## src/rtl/chunk_serial_subtractor_pkg.sv

```systemverilog
// Shared types and sizing helpers for the chunk-serial subtractor.
package chunk_serial_subtractor_pkg;

   // Controller states: waiting for operands, subtracting chunks, holding result.
   typedef enum logic [1:0] {
      StIdle = 2'd0,
      StRun  = 2'd1,
      StDone = 2'd2
   } state_e;

   // Number of K-bit chunks in an N-bit operand.
   function automatic int unsigned num_chunks(input int unsigned n, input int unsigned k);
      return (k == 0) ? 0 : n / k;
   endfunction

   // Chunk counter width; a single-chunk build still needs one bit.
   function automatic int unsigned cnt_width(input int unsigned chunks);
      return (chunks > 1) ? $clog2(chunks) : 1;
   endfunction

endpackage

```

## src/rtl/chunk_subtract.sv

```systemverilog
// Combinational K-bit a - b - bin, formed as a + ~b + ~bin; borrow-out is the
// inverted carry-out of that addition.
module chunk_subtract #(
   parameter int unsigned K = 8
) (
   input  logic [K-1:0] a_i,
   input  logic [K-1:0] b_i,
   input  logic         bin_i,
   output logic [K-1:0] d_o,
   output logic         bout_o
);

   logic [K:0] sum;

   assign sum    = {1'b0, a_i} + {1'b0, ~b_i} + {{K{1'b0}}, ~bin_i};
   assign d_o    = sum[K-1:0];
   assign bout_o = ~sum[K];

endmodule

```

## src/rtl/chunk_serial_subtractor.sv

```systemverilog
// Multi-cycle unsigned subtractor: one K-bit chunk per cycle, LSB chunk first,
// with the inter-chunk borrow held in a flop. Valid/ready on both sides.
module chunk_serial_subtractor
   import chunk_serial_subtractor_pkg::*;
#(
   parameter int unsigned N = 64,
   parameter int unsigned K = 8
) (
   input  logic         clk,
   input  logic         rst_n,
   input  logic         in_valid,
   output logic         in_ready,
   input  logic [N-1:0] a,
   input  logic [N-1:0] b,
   input  logic         bin,
   output logic         out_valid,
   input  logic         out_ready,
   output logic [N-1:0] y,
   output logic         bout
);

   localparam int unsigned Chunks = num_chunks(N, K);
   localparam int unsigned CntW   = cnt_width(Chunks);

   if (K == 0 || (N % K) != 0) begin : g_bad_params
      $error("chunk_serial_subtractor: N must be a non-zero multiple of K");
   end

   state_e          state_q, state_d;
   logic [N-1:0]    a_q, a_d;
   logic [N-1:0]    b_q, b_d;
   logic [N-1:0]    y_q, y_d;
   logic [CntW-1:0] cnt_q, cnt_d;
   logic            borrow_q, borrow_d;
   logic            bout_q, bout_d;

   logic [K-1:0]    diff;
   logic            chunk_bo;
   logic [N-1:0]    y_shift;

   chunk_subtract #(
      .K (K)
   ) u_chunk (
      .a_i    (a_q[K-1:0]),
      .b_i    (b_q[K-1:0]),
      .bin_i  (borrow_q),
      .d_o    (diff),
      .bout_o (chunk_bo)
   );

   // New chunk enters at the top so the LSB chunk ends up at the bottom.
   if (K == N) begin : g_single
      assign y_shift = diff;
   end else begin : g_multi
      assign y_shift = {diff, y_q[N-1:K]};
   end

   // State, operand, result and borrow registers with synchronous reset.
   always_ff @(posedge clk) begin
      if (!rst_n) begin
         state_q  <= StIdle;
         a_q      <= '0;
         b_q      <= '0;
         y_q      <= '0;
         cnt_q    <= '0;
         borrow_q <= 1'b0;
         bout_q   <= 1'b0;
      end else begin
         state_q  <= state_d;
         a_q      <= a_d;
         b_q      <= b_d;
         y_q      <= y_d;
         cnt_q    <= cnt_d;
         borrow_q <= borrow_d;
         bout_q   <= bout_d;
      end
   end

   // Next-state and datapath control; handshake outputs decoded from state.
   always_comb begin
      state_d   = state_q;
      a_d       = a_q;
      b_d       = b_q;
      y_d       = y_q;
      cnt_d     = cnt_q;
      borrow_d  = borrow_q;
      bout_d    = bout_q;
      in_ready  = 1'b0;
      out_valid = 1'b0;
      unique case (state_q)
         StIdle: begin
            in_ready = rst_n;
            if (in_valid) begin
               a_d      = a;
               b_d      = b;
               borrow_d = bin;
               cnt_d    = '0;
               state_d  = StRun;
            end
         end
         StRun: begin
            y_d      = y_shift;
            a_d      = a_q >> K;
            b_d      = b_q >> K;
            borrow_d = chunk_bo;
            cnt_d    = cnt_q + CntW'(1);
            if (cnt_q == CntW'(Chunks - 1)) begin
               bout_d  = chunk_bo;
               state_d = StDone;
            end
         end
         StDone: begin
            out_valid = 1'b1;
            if (out_ready) begin
               state_d = StIdle;
            end
         end
         default: state_d = StIdle;
      endcase
   end

   assign y    = y_q;
   assign bout = bout_q;

endmodule

```

## config.mk

```make
export PLATFORM = ihp-sg13g2
export DESIGN_NAME = chunk_serial_subtractor
export DESIGN_NICKNAME = d
export VERILOG_FILES = /design/src/rtl/chunk_serial_subtractor_pkg.sv /design/src/rtl/chunk_subtract.sv /design/src/rtl/chunk_serial_subtractor.sv
export SDC_FILE = /design/constraint.sdc
export NUM_CORES = 1
export LEC_CHECK = 0
export ABC_AREA = 1
export BUFFER_PORTS_ARGS = -buffer_cell sg13g2_buf_4
export CAP_MARGIN = 30
export CORE_MARGIN = 35
export CORE_UTILIZATION = 50
export CTS_CLUSTER_DIAMETER = 100
export DETAILED_ROUTE_END_ITERATION = 16
export GPL_ROUTABILITY_DRIVEN = 1
export HOLD_SLACK_MARGIN = 0.12
export PLACE_DENSITY = 0.81
export SKIP_CTS_REPAIR_TIMING = 1
export SKIP_LAST_GASP = 1
export SYNTH_ARGS = -nofsm -noshare
export SYNTH_HDL_FRONTEND = slang
export SYNTH_SLANG_ARGS = --single-unit
export TNS_END_PERCENT = 20
```

## constraint.sdc

```tcl
create_clock -name clk -period 3.27 [get_ports clk]
set_input_delay 0 -clock clk [delete_from_list [all_inputs] [get_ports clk]]
set_output_delay 0 -clock clk [all_outputs]
set_load 0.02 [all_outputs]
```

==> out/results.ini, run 1 <==
[global_routing]
grt_max_degree=17
grt.total_usage_pct=8.10
grt-ovfl-total=0
grt_pass1_wl_um=60600
grt_pass1_vias=8672
antenna_found_initial=0

[power]
pwr-share-seq_pct=54.8
swShare_pct=18.8
clock_power_share_pct=33.6
p_per_area_nw_per_um2=261
vdd_drop_max_v=0.00432
comb_power_share_pct=11.7
total_power_uw=6600
power.net_switching_uw=1240
leakage_uw=0.749
p_int_uw=5360

[synthesis]
muxShareOfSynthArea_pct=0
syn_area_um2=17000
synth_xor_area_share_pct=1.19
yosys.area_share.simple_pct=9.10
ys_seq_area_share_pct=57.3
yosysUniqueCellTypes=27
synth-seq-cells=199
synth_comb_area_leader=compound AO/OA/AOI/OAI gates
syn_area_per_cell_um2=16.8
synth-compound-area-share_pct=26.4
synth_warnings=1
synth_cells=1012

[finish]
fillers=1328
drive_gt1_share_pct=16.4
antennaDiodeCount=0
final_util_pct=75.7
fin_nets=1769
syn2layout_area_growth_pct=48.8

[cts]
clock_latency_ps=370
cts_tree=built
path_clk_slew_ps=30
cts_root_buffer=buf_8
clock_path_buffers=3
cts_inserted_buffers=49
ctsHtreeMaxLevel=5
clock-sinks=199

[floorplanning]
fp.coreArea_um2=33400
rows=48
die_h_um=254
initial_core_util_pct=50.9
io-pin-count=200
nWellTaps=0
die_w_um=254
dieArea_um2=64700

[timing]
setup_violations=0
tns_ps=0
finClkSkew_ps=6.44
fmax_mhz=534
rsz0062_at_grt=false
finalHoldViolations=0
slew_viol_final=0
drv_fanout=1
min_period_over_period_pct=57.3
maxSlewHeadroom_pct=83.6
min_period_ps=1870
setup_ws_ps=1400
max_slew.worst_pin.slew_ps=410
whs_ps=194

[setup_path]
critPathKind=reg -> reg
start_kind=register
cp-end-kind=register
worst-path-max-fanout=8
critical_path_required_ps=3520
crit_arrival_ps=2120

[detailed_routing]
dr_wl_metal4_um=2480
vias=9313
wl_metal2_um=24400
first_pass_iters=4
drc=0
wire_per_inst_um=27.7
ant_nets=0
wirelength_um=45500
drtIter0Drc=643
metal3_length_um=18600
via_per_inst=5.68

[place]
io_buffers=199
dp_hpwl_um=32200
gp_congestion=0.552
place_ws_ps=1460

[min_path]
hold_path.class=in -> reg

[outcome]
violations=fanout limit
status=complete, but fails checks

[run]
drv_cap=0

==> cell usage after synthesis <==
cell type	instances	area (um2)
a21oi_1	292	2650
a21oi_2	1	14.5
a221oi_1	1	14.5
a22oi_1	16	174
and3_1	1	12.7
buf_1	64	464
buf_2	25	227
buf_4	2	29.0
buf_8	1	23.6
dfrbpq_1	199	9750
inv_1	41	223
inv_4	1	10.9
inv_8	2	36.3
nand2_1	7	50.8
nand2_2	13	142
nand2b_1	7	63.5
nand3_1	1	9.07
nor2_1	23	167
nor2_2	2	21.8
nor2b_1	114	1030
nor2b_2	1	12.7
nor3_1	2	18.1
nor3_2	1	16.3
o21ai_1	180	1630
tiehi	1	7.26
xnor2_1	13	189
xor2_1	1	14.5
==> power by group through the flow <==
stage          sequential [uW]  combinational, uW  clock [uW]
5_1_grt                   3630                842        2330
4_1_cts                   3610                641        2220
3_3_place_gp              3630                622           0
2_1_floorplan             3640                345           0
6_report                  3610                770        2220
3_5_place_dp              3640                634           0
==> layout by cell type, fill, tap and decap left out, drive strengths merged, types with 13 or more instances in the layout <==
| cell | instances |
|---|---|
| dlygate4sd3 | 136 |
| nor2 | 25 |
| inv | 51 |
| xnor2 | 13 |
| o21ai | 180 |
| a21oi | 293 |
| tiehi | 199 |
| nor2b | 115 |
| nand2 | 20 |
| dfrbpq | 199 |
| a22oi | 16 |
| buf | 380 |
==> worst paths after layout <==
path	cells past startpoint	from	slack, ps	to
setup / recovery	8	state_q[0]$_SDFFE_PN0P_	1400	b_q[41]$_SDFFE_PN0P_
hold / removal	4	rst_n	190	cnt_q[0]$_SDFFE_PN0P_
setup reg to reg	8	state_q[0]$_SDFFE_PN0P_	1400	b_q[41]$_SDFFE_PN0P_
hold reg to reg	2	y[18]$_SDFFE_PN0P_	300	y[10]$_SDFFE_PN0P_
==> area by class of cell <==
class	count	area, um2	share of cell area (%)
flip-flops and latches	199	9750	38.5
multi-input cells	676	6240	24.6
repair buffers	467	6070	24.0
clock buffers	49	1500	5.94
tie cells	199	1440	5.71
inverters	44	270	1.07
clock inverters	7	38.1	0.151
==> worst max-delay path, cell delays in order (launching register included) <==
cell      delay, ps
dfrbpq_1        220
o21ai_1         370
inv_1           320
buf_1           200
buf_1           150
buf_1           160
buf_1           160
o21ai_1         130
a21oi_1          50
==> logic make-up after synthesis <==
family / after synthesis
other cells: 1
compound gates: 490
simple gates: 172
buf+inv: 136
flops: 199
xor+xnor: 14
==> per-stage QoR <==
step / area (um2) / cells
floorplan: 18400 / 1210
global placement: 21500 / 1449
detailed placement: 21500 / 1449
CTS: 23100 / 1505
global route: 25300 / 1641
finish: 25300 / 1641
==> routing by layer <==
metal | vias to the layer above | share of wire [%] | GRT usage [%]
Metal4 | 3 | 5.4 | 0.157
Metal5 | - | 0.031 | 0
Metal3 | 316 | 41 | 13.0
Metal1 | 4695 | - | -
Metal2 | 4299 | 54 | 20.0
==> registers in the layout, indices dropped and copies added, names as in the netlist <==
register  count
y            64
cnt_q         3
state_q       2
b_q          64
borrow_q      1
bout          1
a_q          64
No activity file was read; power rests on OpenSTA's default activity.
==> run 2: changes to the inputs <==
--- a/config.mk
+++ b/config.mk
@@ -14,7 +14,7 @@
 export DETAILED_ROUTE_END_ITERATION = 16
 export GPL_ROUTABILITY_DRIVEN = 1
 export HOLD_SLACK_MARGIN = 0.12
-export PLACE_DENSITY = 0.81
+export PLACE_DENSITY = 0.84
 export SKIP_CTS_REPAIR_TIMING = 1
 export SKIP_LAST_GASP = 1
 export SYNTH_ARGS = -nofsm -noshare
==> constraint.sdc (replaced) <==
create_clock -name clk -period 1.72 [get_ports clk]
set_input_delay 0 -clock clk [delete_from_list [all_inputs] [get_ports clk]]
set_output_delay 0 -clock clk [all_outputs]
set_load 0.02 [all_outputs]
==> out/results.ini, run 2 (synthesis gave the netlist of run 1 again) <==
[floorplanning]
io-pin-count=200
initial_core_util_pct=50.9
rows=48
nWellTaps=0
die_w_um=254
die_h_um=254
fp.coreArea_um2=33400
dieArea_um2=64700

[finish]
syn2layout_area_growth_pct=50.4
antennaDiodeCount=0
multi_input_area_um2=6240
drive_gt1_share_pct=17.2
final_common_cell=a21oi_1
fin_nets=1788
fin_area_um2=25600
fillers=1306
mostFrequentLayoutCells=292 x a21oi_1, 201 x buf_4, 199 x dfrbpq_1, 199 x tiehi, 180 x o21ai_1
seq_area_um2=9750

[cts]
path_clk_slew_ps=30
clock_path_buffers=3
cts_inserted_buffers=49
clock-sinks=199
cts_root_buffer=buf_8
cts_tree=built
clock_latency_ps=380
ctsHtreeMaxLevel=5

[timing]
max_slew.worst_pin.slew_ps=251
maxSlewHeadroom_pct=90.0
setup_ws_ps=89.3
finClkSkew_ps=12.1
slew_viol_final=0
setup_violations=0
fmax_mhz=613
drv_fanout=1
finalHoldViolations=0
min_period_ps=1630
tns_ps=0
min_period_over_period_pct=94.8

[setup_path]
cp-end-kind=register
cp_cell_sequence=o21ai_1 -> inv_1 -> buf_8 -> buf_1 -> buf_1 -> o21ai_1 -> a21oi_1 -> dlygate4sd3_1
max_stage_delay_ps=390
critPathBufInv=5
critPathKind=reg -> reg
crit_arrival_ps=1880
critPathTopFamily=buffers and inverters
slowest_stage=dlygate4sd3_1
worst-path-max-fanout=8
start_kind=register
critical_path_required_ps=1970

[detailed_routing]
wirelength_um=47400
wire_per_inst_um=28.6
vias=9445
dr_wl_metal4_um=2640
first_pass_iters=5
drtIter0Drc=724
drc=0
metal3_length_um=18600
wl_metal2_um=26200
ant_nets=0
via_per_inst=5.69

[global_routing]
grtUsagemetal3_pct=12.7
grt-ovfl-total=0
grt.total_usage_pct=8.12
busiest_layer=Metal2
metal2_usage_pct=20.4
grt_pass1_wl_um=60800
antenna_found_initial=0
grt_max_degree=17
grt_pass1_vias=8662
use_metal4_pct=0.131

[power]
p_per_area_nw_per_um2=493
swShare_pct=19.0
pwr-share-seq_pct=54.5
comb_power_share_pct=12.0
vdd_drop_max_v=0.00610
power.net_switching_uw=2400
clock_power_share_pct=33.5
p_int_uw=10200
leakage_uw=0.736

[outcome]
violations=fanout limit
status=complete, but fails checks

[min_path]
hold_path.class=in -> reg

[place]
postPlaceCellArea_um2=21700
io_buffers=199
dp_hpwl_um=32600
place_ws_ps=397
gp_congestion=0.554

[run]
drv_cap=0

==> run 2: cell types whose count changed in the layout (fill, tap and decap cells not counted) <==
cell	change
buf_1	-3
buf_8	+3
dlygate4sd3_1	+5
buf_4	+2
buf_2	+12
==> run 2: final timing paths <==
kind / start / to / slack, ps / depth (start not counted)
max: state_q[0]$_SDFFE_PN0P_ / b_q[3]$_SDFFE_PN0P_ / 90 / 8
min: in_valid / a_q[31]$_SDFFE_PN0P_ / 160 / 5
max reg2reg: state_q[0]$_SDFFE_PN0P_ / b_q[3]$_SDFFE_PN0P_ / 90 / 8
min reg2reg: cnt_q[2]$_SDFFE_PN0P_ / cnt_q[2]$_SDFFE_PN0P_ / 300 / 2
==> run 2: worst reg2reg max path, stage delays in order, from the launching register on <==
cell and delay, ps:
dfrbpq_1 220, o21ai_1 160, inv_1 140, buf_8 120, buf_1 140, buf_1 180, o21ai_1 120, a21oi_1 50
dlygate4sd3_1 390
==> run 2: power groups by stage <==
| stage | Sequential, uW | Clock [uW] | Combinational [uW] |
|---|---|---|---|
| floorplan | 6920 | 0 | 656 |
| global placement | 6910 | 0 | 1200 |
| detailed placement | 6920 | 0 | 1230 |
| CTS | 6870 | 4230 | 1240 |
| global route | 6890 | 4440 | 1650 |
| finish | 6870 | 4230 | 1510 |
==> run 2: through the flow <==
stage / instances / util [%] / total power (uW) / hold WS [ps]
CTS: 1519 / 69.6 / 12300 / -210
detailed placement: 1463 / 65.0 / 8150 / 194
global route: 1660 / 76.5 / 13000 / 163
global placement: 1463 / 65.0 / 8100 / 189
finish: 1660 / 76.5 / 12600 / 161
floorplan: 1210 / - / 7580 / 123
==> run 2: layout make-up <==
class	instances	area share, %
Timing Repair Buffer	486	24.8
Clock buffer	49	5.88
Tie cell	199	5.65
Inverter	44	1.06
Clock inverter	7	0.149
Multi-Input combinational cell	676	24.4
Sequential cell	199	38.1
==> run 2: metal layers <==
layer | vias to the layer above | part of all wire (%)
Metal5 | - | 0
Metal4 | 0 | 5.6
Metal3 | 337 | 39
Metal2 | 4349 | 55
Metal1 | 4759 | -
==> run 3: changes to the inputs <==
--- a/config.mk
+++ b/config.mk
@@ -9,15 +9,16 @@
 export BUFFER_PORTS_ARGS = -buffer_cell sg13g2_buf_4
 export CAP_MARGIN = 30
 export CORE_MARGIN = 35
-export CORE_UTILIZATION = 50
+export CORE_UTILIZATION = 49
 export CTS_CLUSTER_DIAMETER = 100
 export DETAILED_ROUTE_END_ITERATION = 16
 export GPL_ROUTABILITY_DRIVEN = 1
 export HOLD_SLACK_MARGIN = 0.12
-export PLACE_DENSITY = 0.84
+export PLACE_DENSITY = 0.81
 export SKIP_CTS_REPAIR_TIMING = 1
 export SKIP_LAST_GASP = 1
 export SYNTH_ARGS = -nofsm -noshare
 export SYNTH_HDL_FRONTEND = slang
+export SYNTH_HIERARCHICAL = 1
 export SYNTH_SLANG_ARGS = --single-unit
 export TNS_END_PERCENT = 20
==> out/results.ini, run 3 <==
[finish]
mostFrequentLayoutCells=227 x nor2b_1, 199 x dfrbpq_1, 199 x tiehi, 199 x buf_4, 180 x o21ai_1
fin_nets=1924
final_util_pct=69.7
syn2layout_area_growth_pct=37.7
antennaDiodeCount=0
drive_gt1_share_pct=27.0
final_common_cell=nor2b_1
fillers=1811

[synthesis]
yosysUniqueCellTypes=27
synth_commonest_cells=227 x nor2b_1, 199 x dfrbpq_1, 180 x o21ai_1, 96 x nor3_2, 75 x nor2_2
synth.area.top_cells=dfrbpq_1 48%, nor2b_1 10%, o21ai_1 8.1%
synth_top_area_share_pct=48.4
muxShareOfSynthArea_pct=0
yosys.area_share.simple_pct=27.8
yosys_most_used_dff=dfrbpq_1
synth.most_common_cell=nor2b_1
synth_comb_area_leader=simple AND/OR/NAND/NOR gates
syn_area_per_cell_um2=17.6
synth_xor_area_share_pct=1.01
ys_seq_area_share_pct=48.4
synth_warnings=4
syn_area_um2=20100
synth-seq-cells=199
synth_cells=1145
synth-compound-area-share_pct=12.6
yosysTopAreaCell=dfrbpq_1

[detailed_routing]
first_pass_iters=5
via_per_inst=5.22
vias=9370
drc=0
drtIter0Drc=427
wire_per_inst_um=26.0
ant_nets=0
wirelength_um=46600

[min_path]
min_path_cells=4
hold_path.class=in -> reg
whs_endpoint=a_q[45]$_SDFFE_PN0P_
hold_start=rst_n

[place]
dp_hpwl_um=35200
gp_congestion=0.555
io_buffers=199

[outcome]
violations=fanout limit
status=complete, but fails checks

[power]
comb_power_share_pct=14.4
pwr-share-seq_pct=53.1
total_power_uw=13000
p_per_area_nw_per_um2=468
clock_power_share_pct=32.5
swShare_pct=19.5
power.net_switching_uw=2530
p_int_uw=10400
leakage_uw=0.998
vdd_drop_max_v=0.0130

[global_routing]
grt_pass1_vias=9184
grt-ovfl-total=0
grt_pass1_wl_um=65100
grt.total_usage_pct=7.62
antenna_found_initial=0
grt_max_degree=17

[floorplanning]
die_h_um=273
rows=52
die_w_um=273
dieArea_um2=74400
nWellTaps=0
io-pin-count=200
initial_core_util_pct=50.6
fp.coreArea_um2=39800

[timing]
rsz0062_at_grt=false
maxSlewHeadroom_pct=89.0
tns_ps=0
min_period_over_period_pct=94.1
finClkSkew_ps=4.54
max_slew.worst_pin.slew_ps=275
drv_fanout=1
slew_viol_final=0
min_period_ps=1620
whs_ps=223
setup_violations=0
fmax_mhz=618
finalHoldViolations=0

[cts]
ctsHtreeMaxLevel=5
path_clk_slew_ps=30
cts_inserted_buffers=49
cts_root_buffer=buf_8
clock_path_buffers=3
cts_tree=built
clock-sinks=199
clock_latency_ps=370

[setup_path]
start_kind=register
crit_arrival_ps=1870
r2r_setup_slack_ps=100
reg2regPathDepth=6
cp-end-kind=register
reg2reg_to=a_q[59]$_SDFFE_PN0P_
critPathKind=reg -> reg
worst-path-max-fanout=6
critical_path_required_ps=1970
timing.rr.start=state_q[0]$_SDFFE_PN0P_

[run]
drv_cap=0

[run 3: changes by cell type in the layout (fill, tap and decap cells not counted), sizes merged, moves of 16 or more]
cell and change:
a21oi -205, nand3 +20, nand2 +19, nor3 +111, a22oi -16, nor2b +112, nor2 +94
[run 3: critical path, stage by stage (launching register included)]
cell	delay (ps)
dfrbpq_1	230
nor2_2	140
buf_1	160
nand3_1	100
dlygate4sd3_1	430
a21oi_2	70
dlygate4sd3_1	380
[run 3: worst max path at each step]
stage	slack, ps	from	endpoint	cells past startpoint
2_1_floorplan	410	b_q[0]$_SDFFE_PN0P_	borrow_q$_SDFFE_PN0P_	20
3_3_place_gp	310	b_q[0]$_SDFFE_PN0P_	borrow_q$_SDFFE_PN0P_	20
3_5_place_dp	270	b_q[0]$_SDFFE_PN0P_	borrow_q$_SDFFE_PN0P_	20
4_1_cts	260	b_q[0]$_SDFFE_PN0P_	borrow_q$_SDFFE_PN0P_	20
5_1_grt	20	state_q[0]$_SDFFE_PN0P_	a_q[59]$_SDFFE_PN0P_	6
6_report	100	state_q[0]$_SDFFE_PN0P_	a_q[59]$_SDFFE_PN0P_	6
[run 3: cell families after synthesis]
family	count (synthesis)
other cells	1
flops	199
simple gates	529
xor+xnor	14
buf+inv	134
compound gates	268
[run 3: through the flow]
| stage | setup WS, ps | area [um2] | cells |
|---|---|---|---|
| final | 101 | 27700 | 1796 |
| after global routing | 17.2 | 27700 | 1796 |
| after CTS | 264 | 25300 | 1644 |
| after detailed placement | 266 | 23700 | 1588 |
| after global placement | 314 | 23700 | 1588 |
| after floorplan | 409 | 21600 | 1343 |
[run 3: power groups by stage]
stage / registers (uW) / logic, uW / clock network, uW
2_1_floorplan: 6960 / 1180 / 0
3_3_place_gp: 6930 / 1580 / 0
3_5_place_dp: 6950 / 1620 / 0
4_1_cts: 6890 / 1630 / 4250
5_1_grt: 6920 / 2040 / 4450
6_report: 6890 / 1870 / 4210
[run 3: layer usage]
layer,vias to the layer above,wire length [um],GRT usage (%),part of all wire [%]
Metal5,-,0,0,0
Metal4,0,830,0.0115,1.8
Metal3,134,19800,12.2,43
Metal2,4195,25900,18.9,56
Metal1,5041,-,-,-
[run 3: final cells by class]
class | count | area, um2 | area share, %
timing repair buffer | 491 | 6420 | 23.2
sequential | 199 | 9750 | 35.2
multi-input combinational | 811 | 8340 | 30.1
clock inverter | 7 | 38.1 | 0.137
tie | 199 | 1440 | 5.21
inverter | 40 | 238 | 0.857
clock buffer | 49 | 1500 | 5.42
